## config.mk

```make
export PLATFORM = asap7
export DESIGN_NAME = reaction_ctrl
export DESIGN_NICKNAME = d
export VERILOG_FILES = /design/src/rtl/reaction_pkg.sv /design/src/rtl/reaction_ctrl_key_edge.sv /design/src/rtl/reaction_ctrl.sv
export SDC_FILE = /design/constraint.sdc
export NUM_CORES = 1
export LEC_CHECK = 0
export ABC_AREA = 1
export BUFFER_PORTS_ARGS = -buffer_cell BUFx4_ASAP7_75t_R
export CORE_ASPECT_RATIO = 1.1
export CORE_MARGIN = 1
export CORE_UTILIZATION = 50
export CORNER = BC
export DETAILED_ROUTE_END_ITERATION = 8
export GPL_TIMING_DRIVEN = 0
export PLACE_DENSITY = 0.71
export SLEW_MARGIN = 5
export SYNTH_ARGS = -nofsm -noshare
export SYNTH_HDL_FRONTEND = slang
export SYNTH_SLANG_ARGS = --single-unit
export TNS_END_PERCENT = 10
```

## constraint.sdc

```tcl
# times in ps, capacitances in fF
create_clock -name clk -period 530 [get_ports clk]
set_clock_uncertainty 15 [all_clocks]
set_input_delay 159 -clock clk [delete_from_list [all_inputs] [get_ports clk]]
set_output_delay 159 -clock clk [all_outputs]
set_load 2 [all_outputs]
```

## src/rtl/reaction_pkg.sv

```systemverilog
// Shared types and constants for the reaction timer.
// Time values are 14-bit milliseconds; the random delay offset is 10-bit.
package reaction_pkg;

  localparam int TIME_W           = 14;
  localparam int RAND_W           = 10;
  localparam int MIN_DELAY_MS_DEF = 1000;
  localparam int MAX_MS_DEF       = 9999;

  typedef enum logic [2:0] {
    HI_SCORE   = 3'b000,
    DELAYING   = 3'b001,
    TIMING     = 3'b010,
    DISPLAYING = 3'b011,
    GO_BUFFS   = 3'b100
  } state_e;

endpackage

```

## src/rtl/reaction_ctrl_key_edge.sv

```systemverilog
// Two-flop synchronizer plus falling-edge detector for an active-low key.
// press_p is a one-clk pulse derived only from flops.
module key_edge (
  input  logic clk,
  input  logic rst_n,
  input  logic key_n,
  output logic press_p
);

  logic s1_q, s1_d;
  logic s2_q, s2_d;
  logic prev_q, prev_d;

  always_comb begin
    s1_d   = key_n;
    s2_d   = s1_q;
    prev_d = s2_q;
  end

  always_ff @(posedge clk) begin
    if (!rst_n) begin
      s1_q   <= 1'b1;
      s2_q   <= 1'b1;
      prev_q <= 1'b1;
    end else begin
      s1_q   <= s1_d;
      s2_q   <= s2_d;
      prev_q <= prev_d;
    end
  end

  assign press_p = prev_q & ~s2_q;

endmodule

```

## src/rtl/reaction_ctrl.sv

```systemverilog
// Reaction-timer controller: random delay, reaction timing, high score.
// All outputs come straight from flops.
module reaction_ctrl
  import reaction_pkg::*;
#(
  parameter int MIN_DELAY_MS = MIN_DELAY_MS_DEF,
  parameter int MAX_MS       = MAX_MS_DEF
) (
  input  logic              clk,
  input  logic              rst_n,
  input  logic              tick_1ms,
  input  logic              start_n,
  input  logic              react_n,
  input  logic              buffs_sw,
  input  logic [RAND_W-1:0] rand_delay,
  output logic              lfsr_en,
  output logic [2:0]        state,
  output logic [TIME_W-1:0] react_ms,
  output logic [TIME_W-1:0] hi_score,
  output logic              new_hi,
  output logic              cheat
);

  localparam logic [TIME_W-1:0] MAX_T  = TIME_W'(MAX_MS);
  localparam logic [TIME_W-1:0] MAX_M1 = TIME_W'(MAX_MS - 1);
  localparam logic [TIME_W-1:0] MIN_T  = TIME_W'(MIN_DELAY_MS);
  localparam logic [TIME_W-1:0] ONE_T  = TIME_W'(1);

  logic start_p;
  logic react_p;

  key_edge u_start (
    .clk     (clk),
    .rst_n   (rst_n),
    .key_n   (start_n),
    .press_p (start_p)
  );

  key_edge u_react (
    .clk     (clk),
    .rst_n   (rst_n),
    .key_n   (react_n),
    .press_p (react_p)
  );

  state_e            state_q, state_d;
  logic [TIME_W-1:0] dly_q, dly_d;
  logic [TIME_W-1:0] react_q, react_d;
  logic [TIME_W-1:0] hi_q, hi_d;
  logic              new_hi_q, new_hi_d;
  logic              cheat_q, cheat_d;
  logic              lfsr_en_q, lfsr_en_d;
  logic [TIME_W-1:0] dly_load;

  assign dly_load = MIN_T + TIME_W'(rand_delay);

  always_comb begin
    state_d  = state_q;
    dly_d    = dly_q;
    react_d  = react_q;
    hi_d     = hi_q;
    cheat_d  = cheat_q;
    new_hi_d = 1'b0;
    if (buffs_sw) begin
      state_d = GO_BUFFS;
      dly_d   = '0;
    end else begin
      unique case (state_q)
        HI_SCORE: begin
          if (start_p) begin
            state_d = DELAYING;
            dly_d   = dly_load;
            react_d = '0;
            cheat_d = 1'b0;
          end
        end
        DELAYING: begin
          if (react_p) begin
            state_d = DISPLAYING;
            react_d = MAX_T;
            cheat_d = 1'b1;
          end else if (tick_1ms) begin
            if (dly_q <= ONE_T) begin
              state_d = TIMING;
              react_d = '0;
              dly_d   = '0;
            end else begin
              dly_d = dly_q - ONE_T;
            end
          end
        end
        TIMING: begin
          if (react_p) begin
            state_d = DISPLAYING;
          end else if (tick_1ms) begin
            // saturate at the timeout value and end the round there
            if (react_q >= MAX_M1) begin
              react_d = MAX_T;
              state_d = DISPLAYING;
            end else begin
              react_d = react_q + ONE_T;
            end
          end
        end
        DISPLAYING: begin
          if (react_p) begin
            state_d = HI_SCORE;
          end else if (start_p) begin
            state_d = DELAYING;
            dly_d   = dly_load;
            react_d = '0;
            cheat_d = 1'b0;
          end
        end
        GO_BUFFS: state_d = HI_SCORE;
        default:  state_d = HI_SCORE;
      endcase
      // score update lands on the edge that enters DISPLAYING
      if (state_d == DISPLAYING && state_q != DISPLAYING &&
          !cheat_d && react_d < hi_q) begin
        hi_d     = react_d;
        new_hi_d = 1'b1;
      end
    end
    lfsr_en_d = (state_d == HI_SCORE) || (state_d == DISPLAYING);
  end

  always_ff @(posedge clk) begin
    if (!rst_n) begin
      state_q   <= HI_SCORE;
      dly_q     <= '0;
      react_q   <= '0;
      hi_q      <= MAX_T;
      new_hi_q  <= 1'b0;
      cheat_q   <= 1'b0;
      lfsr_en_q <= 1'b1;
    end else begin
      state_q   <= state_d;
      dly_q     <= dly_d;
      react_q   <= react_d;
      hi_q      <= hi_d;
      new_hi_q  <= new_hi_d;
      cheat_q   <= cheat_d;
      lfsr_en_q <= lfsr_en_d;
    end
  end

  assign state    = state_q;
  assign react_ms = react_q;
  assign hi_score = hi_q;
  assign new_hi   = new_hi_q;
  assign cheat    = cheat_q;
  assign lfsr_en  = lfsr_en_q;

endmodule

```

=== Word-level counts from Yosys, hierarchy flattened ===
Index checks and enable logic that the tools add are counted.

* Register bits: 54
* Bits of input ports: 16
* Output and inout port bits: 34
* Logic and storage cells: 78

* Add/sub/neg operators: 3
* Order comparisons: 3
* Equal/unequal tests: 9
* Mux-type cells: 33
* Bitwise operators: 6
* Reductions and logical operators: 11

{| class="wikitable"
|+ Operator list
! cell !! number
|-
| two-way mux 14 bit || 14
|-
| one-hot mux 14 bit (4 select lines) || 1
|-
| one-hot mux 14 bit (3 select lines) || 1
|-
| two-way mux 3 bit || 10
|-
| adder 14 x 1 -> 14 bit, second input constant || 1
|-
| >= comparator 14 bit, second input constant || 1
|-
| <= comparator 14 x 1 -> 1 bit, second input constant || 1
|-
| < comparator 14 bit || 1
|-
| subtractor 14 x 1 -> 14 bit, second input constant || 1
|-
| == test 3 x 2 -> 1 bit, second input constant || 4
|-
| one-hot mux 3 bit (4 select lines) || 1
|-
| adder 10 x 10 -> 11 bit, first input constant || 1
|-
| zero test 3 bit || 2
|-
| inequality test 2 bit, second input constant || 3
|-
| two-way mux 1 bit || 5
|-
| inverter 1 bit || 4
|-
| AND reduction 4 bit || 1
|-
| == test 3 x 1 -> 1 bit, second input constant || 1
|-
| logical AND 1 bit || 3
|-
| inequality test 3 x 2 -> 1 bit, second input constant || 1
|-
| one-hot mux 1 bit (3 select lines) || 1
|-
| nonzero test 3 bit || 1
|-
| bitwise AND 1 bit || 2
|-
| AND reduction 2 bit || 1
|-
| 3 further kinds || 3
|}

=== Longest topological paths before layout ===
Gate-level depths: netlist (run 1).

* Depth after elaboration: 11
* Gate-level depth with buffers: 19
* Depth with buffers taken out: 17

=== Hierarchy ===
From an unflattened synthesis (run 1), not the netlist that was laid out.

* Cell total of the unflattened synthesis: 579
* Area total of the unflattened synthesis: 67.432 µm²

{| class="wikitable"
|+ By module, submodules not included
! module !! instances !! cells each !! area each (µm²) !! seq. area each (µm²)
|-
| reaction_ctrl || 1 || 561 || 64.662 || 13.997
|-
| key_edge || 2 || 9 || 1.385 || 0.875
|}

=== Worst setup path before layout (run 1) ===
No wires, ideal clock.

* Path type: input port to flip-flop
* From: input port tick_1ms
* To: register hi_q[0], in the netlist hi_score[0]
* Library setup time: 13.9 ps
* Arrival: 429.5 ps
* Data required time: 501.1 ps
* Setup slack: 71.6 ps
* Cell stages on the path: 15
* Buffers on the path: 1
* Path through: BUFx6f > OAI21x1 > NOR2x2 > NAND2x2 > NOR2x2 > XOR2x1 > AOI21x1 > NAND2x1 > XOR2x2 > NAND2x1 > NOR2x2 > INVx3 > OAI21x1 > NOR3x2 > OAI21x1

* Cells in the longest elaborated chain, start to end: 9
* Elaborated cells on any way between the ends: 18
* Classes of those cells: 1 x order compare; 1 x eq/ne; 12 x mux; 4 x reduce/logical

{| class="wikitable"
|+ Ends and longest elaborated chain
! what !! RTL line !! RTL
|-
| start, declared || reaction_ctrl.sv:11 || <nowiki>input logic tick_1ms,</nowiki>
|-
| parallel branches: the longest is 9 deep, another holds < comparator 14 bit || - ||
|-
| end signal, assigned || reaction_ctrl.sv:141 || <nowiki>hi_q <= hi_d;</nowiki>
|-
| end, declared || reaction_ctrl.sv:49 || <nowiki>logic [TIME_W-1:0] hi_q, hi_d;</nowiki>
|}

Parallel ways; which one is timed is not known. The select of a mux whose other input is x is not followed.
A chain may end at the register's enable or synchronous reset.

=== Worst setup path after layout (run 1) ===
Ends and elaborated chain as after synthesis.

==> flow_summary.yaml, run 1 <==
clocking:
  cts_sinks: 54
  cts_resized: 0
  cts_tree: "built"
  clockRootBuffer: "BUFx4"
  clk_path_buf_depth: 2
  insertion_delay_ps: 48
  cts_setup_buffers: 0
  path_clk_slew_ps: 26
  htree_num_levels: 2
  cts_made_buffers: 5
  hold_buffers: 0
worst_setup_path:
  crit_buf_inv: 2
  critical-path-top-delay-family: "simple AND/OR/NAND/NOR gates"
  start_kind: "primary input"
  path_max_fanout: 9
  path_cells: "BUFx6f > OAI21x1 > NOR2x2 > NAND2x2 > NOR2x2 > XOR2x1 > AOI21x1 > NAND2x1 > XOR2x2 > NAND2x1 > NOR2x2 > INVx3 > OAI21x1 > NOR3x2 > OAI21x1"
  slowest_stage: "NOR3x2"
  cp.arrival_ps: 466
  endpoint_kind: "flop"
  slowest_delay_ps: 41
  path_class: "in2reg"
  critPathRequiredTime_ps: 550
sta:
  whs_ps: 16.1
  worstMarginPinSlew_ps: 87.4
  tns_ps: 0
  slew_violations: 0
  layout_setup_ws_ps: 84.8
  hold_violations: 0
  grt_setup_unrepaired: "false"
  clock.fmax_mhz: 2250
  post-route-period-util: 0.840
  setup_viol: 0
  period_minus_slack_ps: 445
  relSlewSlack: 0.727
finish:
  area_delta_synth_final_pct: 12.6
  antenna_cells: 0
  nets: 676
  fillCellCount: 792
  drive_above_1_share: 0.257
  register_area_sq_um: 15.7
  fin_cells: 753
  multi_input_area_sq_um: 48.8
  fin_util: 0.569
synthesis:
  yosysSeqAreaShare: 0.221
  synth_area_leaders: "DFFHQNx1 22%, OAI21x1 10%, AOI21x1 9.7%"
  synth_cell_types: 38
  synth.yosys.warnings: 1
  ys_ff_latch: 54
  yosysMostFrequentCell: "INVx1"
  yosysTopAreaCellShare: 0.221
  synth_top_flop_cell: "DFFHQNx1"
  syn-num-nets: 621
  async_flop_share: 0
  synth.avg_cell_area_sq_um: 0.118
  synth_common_cells: "85 x INVx1, 71 x NOR2x1, 64 x NAND2x1, 62 x OAI21x1, 59 x AOI21x1"
  syn-cell-area_sq_um: 71.2
  netlist.top_cell.by_area: "DFFHQNx1"
  synth_cells: 605
drt:
  vias: 5269
  antenna_left: 0
  routed_via_density: 7.00
  routedWlPerCell_um: 2.02
  drc: 0
  routed_wl_um: 1520
  first_pass_iters: 3
  drt_iter0_markers: 64
floorplanning:
  die_area_sq_um: 194
  die_h_um: 14.5
  die_w_um: 13.4
  pin_count: 50
  coreArea_sq_um: 141
  start_util: 0.506
  row_count: 46
power_and_ir_drop:
  p_per_area_nw_per_um2: 4410
  p_leak_uw: 0.0536
  vdd_ir_drop_max_mv: 1.64
global_route:
  grtUsageTotal: 0.0984
  grt_pass1_vias: 4944
  grt_overflow: 0
  grt_pass1_wl_um: 2420
  grt_max_degree: 19
placed_design:
  dp.final_hpwl_um: 1240
  io_buffer_count: 48
  dp_cells: 745
  place_congestion: 0.595
  dp_slack_ps: 39.6
min_path:
  hp-class: "reg2reg"
status:
  outcome: "complete, no violations"
job:
  drv_cap: 0
==> final cells by class <==
type                            instances  area share
Multi-Input combinational cell        433       0.609
Sequential cell                        54       0.196
Timing Repair Buffer                   48      0.0611
Inverter                               95      0.0549
Tap cell                               92      0.0335
Buffer                                 23      0.0284
Clock buffer                            6      0.0118
Clock inverter                          2     0.00527
==> metrics by stage <==
stage | instance area [sq um] | total power (uW)
after global placement | 78.8 | 248
final | 80.2 | 353
after global routing | 80.2 | 362
after detailed placement | 78.8 | 249
after floorplan | 71.2 | 233
after CTS | 80.2 | 354
==> registers in the layout, summed over array words and instances (netlist names) <==
name and count:
u_start.prev_d 1, u_start.s1_q 1, state 3, dly_q 14, lfsr_en 1, new_hi 1
u_react.prev_d 1, u_start.prev_q 1, u_react.prev_q 1, react_ms 14, cheat 1, hi_score 14
u_react.s1_q 1
==> cells by family (layout without fill, tap and decap cells) <==
family          count (synthesis)  after routing  share of synthesized area
simple gates                  218            218                      0.317
compound gates                190            190                      0.312
xor+xnor                       25             25                     0.0569
buf+inv                       118            174                     0.0938
flops                          54             54                      0.221
==> routing by layer <==
layer  vias to the layer above  track usage  wire length, um
M3                         236        0.226              831
M1                        2078            -                -
M4                          36       0.0204               96
M5                           0       0.0203               36
M2                        2919        0.203              555
M6                           0            0                0
M7                           -            0                0
==> placed cells by master, fill, tap and decap left out, drive strengths merged, types with 18 or more instances in the layout <==
cell,netlist,routed
INV,95,96
XOR2,20,20
BUF,23,77
NOR2,79,79
OAI21,62,62
NAND2,72,72
AOI21,59,59
AO22,18,18
NAND3,25,25
AO21,18,18
DFFHQN,54,54
==> power breakdown <==
| part | internal (uW) | switching, uW |
|---|---|---|
| Clock | 51.5 | 59.3 |
| Combinational | 33.2 | 49.9 |
| Sequential | 156 | 3.31 |
==> worst paths after layout <==
path | startpoint | depth (start not counted) | slack [ps] | to
min reg2reg | u_start.s1_q | 1 | 16 | u_start.prev_d
max | tick_1ms | 15 | 85 | hi_score[0]
max reg2reg | u_react.prev_d | 14 | 119 | hi_score[9]
min | u_start.s1_q | 1 | 16 | u_start.prev_d
(Power assumes the default switching activity.)
==> run 2, diff against run 1 <==
--- a/config.mk
+++ b/config.mk
@@ -5,7 +5,7 @@
 export SDC_FILE = /design/constraint.sdc
 export NUM_CORES = 1
 export LEC_CHECK = 0
-export ABC_AREA = 1
+export ABC_AREA = 0
 export BUFFER_PORTS_ARGS = -buffer_cell BUFx4_ASAP7_75t_R
 export CORE_ASPECT_RATIO = 1.1
 export CORE_MARGIN = 1
==> constraint.sdc (replaced) <==
# times in ps, capacitances in fF
create_clock -name clk -period 430 [get_ports clk]
set_clock_uncertainty 15 [all_clocks]
set_input_delay 129 -clock clk [delete_from_list [all_inputs] [get_ports clk]]
set_output_delay 129 -clock clk [all_outputs]
set_load 2 [all_outputs]
==> run 2 against run 1 <==
  * Synthesized cell count decreased by 23%
  * Via count is 12% lower
  * Clock power grew 43%
  * Global-route usage shrank 0.075 points
  * Hold slack better by 0.27 ps
  * Design area shrank 17%
  * Clock-buffer cell count up 1
  * Register-to-register slack worse by 92 ps
  * Sequential power increased by 21%
  * Non-clock buffer count is 6 higher
  * Largest cell class unchanged
==> flow_summary.yaml, run 2 <==
clocking:
  hold_buffers: 0
  cts_made_buffers: 5
  htree_num_levels: 2
  cts_resized: 0
  cts_sinks: 54
  insertion_delay_ps: 45
  cts_tree: "built"
  clockRootBuffer: "BUFx4"
  path_clk_slew_ps: 23
  cts_setup_buffers: 0
  clk_path_buf_depth: 2
sta:
  setup_viol: 0
  grt_setup_unrepaired: "false"
  layout_setup_ws_ps: 10.1
  hold_violations: 0
  tns_ps: 0
  whs_ps: 16.4
  slew_violations: 0
  worstMarginPinSlew_ps: 79.5
  relSlewSlack: 0.752
  post-route-period-util: 0.977
  clock.fmax_mhz: 2380
  period_minus_slack_ps: 420
min_path:
  hp-class: "reg2reg"
  hold_depth: 1
  worstHoldStart: "u_react.s1_q"
  whs_endpoint: "u_react.prev_d"
drt:
  m2_length_um: 531
  drt_iter0_markers: 111
  vias: 4617
  routed_wl_um: 1310
  routedWlPerCell_um: 2.17
  first_pass_iters: 4
  antenna_left: 0
  wl_m4_um: 155
  drc: 0
  routed_via_density: 7.66
  route.m3.wl_um: 594
finish:
  nets: 536
  layout_common_cells: "54 x INVx1, 54 x DFFHQNx1, 54 x BUFx4"
  fin_cells: 603
  multi_input_area_sq_um: 36.8
  area_delta_synth_final_pct: 15.3
  antenna_cells: 0
  finalInstanceArea_sq_um: 66.7
  register_area_sq_um: 15.7
  drive_above_1_share: 0.422
  fillCellCount: 613
floorplanning:
  die_area_sq_um: 163
  pin_count: 50
  start_util: 0.512
  coreArea_sq_um: 113
  row_count: 41
  die_w_um: 12.3
  die_h_um: 13.3
worst_setup_path:
  start_kind: "primary input"
  reg2reg_from: "react_ms[1]"
  path_max_fanout: 10
  critPathRequiredTime_ps: 453
  ff2ff_path_depth: 13
  cp.arrival_ps: 443
  endpoint_kind: "flop"
  regToRegEndpoint: "hi_score[9]"
  reg2reg_slack_ps: 27
  path_class: "in2reg"
placed_design:
  dp_slack_ps: -38.4
  dpl_cell_area_sq_um: 65.2
  dp.final_hpwl_um: 1010
  place_congestion: 0.598
  dp_cells: 595
  io_buffer_count: 49
global_route:
  grtUsageTotal: 0.0976
  grt_max_degree: 18
  grt_overflow: 0
  grt_pass1_wl_um: 2060
  grt_pass1_vias: 4178
synthesis:
  synth_cell_types: 42
  syn-num-nets: 480
  synth.avg_cell_area_sq_um: 0.125
  netlist.top_cell.by_area: "DFFHQNx1"
  ys_ff_latch: 54
  synth_area_leaders: "DFFHQNx1 27%, AND2x2 5.1%, AO21x1 4.8%"
  yosysSeqAreaShare: 0.272
  synth_top_flop_cell: "DFFHQNx1"
  yosysTopAreaCellShare: 0.272
  synth_common_cells: "54 x DFFHQNx1, 54 x INVx1, 34 x AND2x2, 32 x AO21x1, 25 x OA21x2"
  synth_cells: 464
  syn-cell-area_sq_um: 57.8
  async_flop_share: 0
  synth.yosys.warnings: 1
power_and_ir_drop:
  vdd_ir_drop_max_mv: 3.54
  p_per_area_nw_per_um2: 6140
  p_leak_uw: 0.0485
job:
  drv_cap: 0
status:
  outcome: "complete, no violations"
## run 2: cell types whose count changed after synthesis, sizes merged, moves of 23 or more
| cell | before | now |
|---|---|---|
| NAND2 | 72 | 19 |
| NAND3 | 25 | 2 |
| OAI21 | 62 | 5 |
| AOI21 | 59 | 12 |
| INV | 95 | 57 |
| NOR2 | 79 | 17 |
## run 2: power by group
part / switching, uW / internal, uW
Combinational: 29.3 / 28.1
Sequential: 2.62 / 191
Clock: 67.7 / 91.2
Total: 99.6 / 310
## run 2: stage by stage
step	utilization	power, uW
after global routing	0.590	418
after floorplan	-	245
after CTS	0.590	410
after detailed placement	0.577	258
after global placement	0.577	258
final	0.590	410
## run 2: layout make-up
type / count / share of cell area
plain buffers: 28 / 0.0405
inverters: 57 / 0.0394
flip-flops and latches: 54 / 0.236
multi-input cells: 325 / 0.551
clock buffers: 7 / 0.0208
clock inverters: 1 / 0.00109
repair buffers: 49 / 0.0750
well taps: 82 / 0.0359
## run 2: worst max path at each step
| stage | end | depth (start not counted) | start | slack (ps) |
|---|---|---|---|---|
| final | hi_score[9] | 14 | tick_1ms | 10 |
| after global routing | hi_score[9] | 14 | tick_1ms | 4 |
| after CTS | hi_score[9] | 14 | tick_1ms | 16 |
| after detailed placement | hi_score[9] | 14 | tick_1ms | -38 |
| after global placement | hi_score[8] | 14 | tick_1ms | -38 |
| after floorplan | hi_score[9] | 12 | tick_1ms | 0.7 |
## run 2: worst max-delay path, cell delays in order
cell	delay (ps)
BUFx4	18
INVx1	13
AO211x2	27
BUFx3	23
OA31x2	23
OA21x2	16
OAI22x1	17
AO22x1	26
OR5x1	30
OR5x1	35
BUFx6f	17
NAND3x2	19
BUFx12f	18
AO211x2	21
## run 2: cell families after synthesis
| group | after synthesis | share of synthesized area |
|---|---|---|
| AOI/OAI and AO/OA | 157 | 0.348 |
| and+or+nand+nor | 155 | 0.253 |
| buffers and inverters | 85 | 0.0918 |
| DFF | 54 | 0.272 |
| xor gates and xnor gates | 11 | 0.0305 |
| adders and majority gates | 2 | 0.00454 |
## run 2: per-layer routing
layer | global-route usage | share of wire | vias up
M7 | 0 | 0 | -
M1 | - | - | 1792
M5 | 0.0219 | 0.021 | 0
M3 | 0.178 | 0.45 | 309
M6 | 0 | 0 | 0
M2 | 0.254 | 0.41 | 2486
M4 | 0.0240 | 0.12 | 30
==> run 3, diff against run 2 <==
--- a/config.mk
+++ b/config.mk
@@ -13,7 +13,7 @@
 export CORNER = BC
 export DETAILED_ROUTE_END_ITERATION = 8
 export GPL_TIMING_DRIVEN = 0
-export PLACE_DENSITY = 0.71
+export PLACE_DENSITY = 0.74
 export SLEW_MARGIN = 5
 export SYNTH_ARGS = -nofsm -noshare
 export SYNTH_HDL_FRONTEND = slang
==> constraint.sdc (replaced) <==
# times in ps, capacitances in fF
create_clock -name clk -period 380 [get_ports clk]
set_clock_uncertainty 15 [all_clocks]
set_input_delay 19 -clock clk [delete_from_list [all_inputs] [get_ports clk]]
set_output_delay 19 -clock clk [all_outputs]
set_load 2 [all_outputs]
==> run 3 against run 2 <==
  * The run now ends with negative setup slack unresolved
  * Sequential power grew 13%
  * Clock power is 8% lower
  * First-iteration DRC count up 14%
  * Total power grew 5.7%
==> flow_summary.yaml, run 3 (synthesized netlist as in run 2, its figures left out) <==
drt:
  first_pass_iters: 3
  vias: 4751
  drc: 0
  routed_via_density: 7.53
  routedWlPerCell_um: 2.10
  drt_iter0_markers: 126
  routed_wl_um: 1320
  antenna_left: 0
floorplanning:
  pin_count: 50
  die_w_um: 12.3
  start_util: 0.512
  die_area_sq_um: 163
  row_count: 41
  die_h_um: 13.3
  coreArea_sq_um: 113
sta:
  setup_viol: 3
  clock.fmax_mhz: 2620
  hold_violations: 0
  worstMarginPinSlew_ps: 77.9
  relSlewSlack: 0.756
  grt_setup_unrepaired: "true"
  slew_violations: 0
  period_minus_slack_ps: 381
  post-route-period-util: 1.00
  layout_setup_ws_ps: -0.955
worst_setup_path:
  path_class: "reg2reg"
  start_kind: "flop"
  endpoint_kind: "flop"
  critPathRequiredTime_ps: 403
  path_max_fanout: 8
  cp.arrival_ps: 404
clocking:
  clockRootBuffer: "BUFx4"
  htree_num_levels: 2
  cts_tree: "built"
  cts_made_buffers: 5
  path_clk_slew_ps: 25
  insertion_delay_ps: 47
  cts_sinks: 54
  clk_path_buf_depth: 2
placed_design:
  dp_cells: 595
  place_congestion: 0.606
  io_buffer_count: 49
  dp.final_hpwl_um: 1020
finish:
  fin_util: 0.609
  fin_cells: 631
  drive_above_1_share: 0.464
  nets: 564
  layout_common_cells: "54 x INVx1, 54 x BUFx4, 48 x DFFHQNx1"
  antenna_cells: 0
  area_delta_synth_final_pct: 19.1
global_route:
  grtUsageTotal: 0.0989
  grt_pass1_wl_um: 2100
  grt_pass1_vias: 4338
  grt_overflow: 0
  grt_max_degree: 17
status:
  violations: "negative setup slack"
  outcome: "finished, violations left"
power_and_ir_drop:
  p_per_area_nw_per_um2: 6290
  vdd_ir_drop_max_mv: 2.43
  p_leak_uw: 0.0518
job:
  drv_cap: 0
min_path:
  hp-class: "in2reg"
## run 3: cell count changes in the layout (fill, tap and decap cells not counted), sizes merged
cell / previous run / this run
BUF: 84 / 112
## run 3: layout make-up
type,instances,area [sq um]
fill,615,44.1
sequential,54,15.8
tap,82,2.39
clock buffer,7,1.02
inverter,57,2.62
multi-input combinational,325,36.8
buffer,28,2.84
timing repair buffer,77,7.28
clock inverter,1,0.0729
## run 3: critical path, stage by stage (launching register included)
cell and delay [ps]:
DFFHQNx2 52, OR3x1 25, BUFx6f 16, AND3x1 15, OR4x2 38, OA211x2 32, AO32x1 25, OR4x1 26
OA211x2 28, AO221x1 27, BUFx6f 16, NAND3x2 15, BUFx12f 16, AO211x2 20
## run 3: power breakdown
group / internal [uW] / switching (uW) / leakage [uW] / total [uW]
combinational: 34.4 / 34.1 / 0.0422 / 68.5
clock: 71.6 / 74.3 / 0.000930 / 146
sequential: 216 / 2.74 / 0.00862 / 219
total: 322 / 111 / 0.0518 / 433
## run 3: per-stage QoR
| stage | worst slack [ps] | cell area [sq um] | power [uW] | hold slack, ps | TNS, ps |
|---|---|---|---|---|---|
| final | -0.955 | 68.8 | 433 | 1.06 | -2.32 |
| after global placement | -16.0 | 65.2 | 292 | 15.6 | -86.0 |
| after global routing | -6.40 | 68.8 | 442 | 2.27 | -70.7 |
| after floorplan | 3.94 | 57.8 | 278 | 8.55 | 0 |
| after CTS | 1.02 | 68.2 | 433 | 0.426 | 0 |
| after detailed placement | -15.7 | 65.2 | 292 | 15.8 | -85.2 |
## run 3: path summary, 6_finish.rpt
kind / startpoint / to / slack, ps / cells after the start
min: buffs_sw / lfsr_en / 1 / 4
max reg2reg: react_ms[3] / hi_score[9] / -1 / 13
max: react_ms[3] / hi_score[9] / -1 / 13
min reg2reg: u_react.s1_q / u_react.prev_d / 14 / 1
## run 3: layer usage
metal | vias up | GRT usage | wire, um
M6 | 0 | 0 | 0
M2 | 2570 | 0.228 | 501
M4 | 46 | 0.0204 | 118
M1 | 1849 | - | -
M5 | 0 | 0.0261 | 40
M3 | 286 | 0.205 | 662
M7 | - | 0 | 0
## run 3: repair_timing
action,CTS,global route
setup buffers,12,4
endpoints found under the hold margin,12,1
setup endpoints to repair,8,15
gates resized for setup,4,5
pin swaps,3,3
hold buffers,11,1
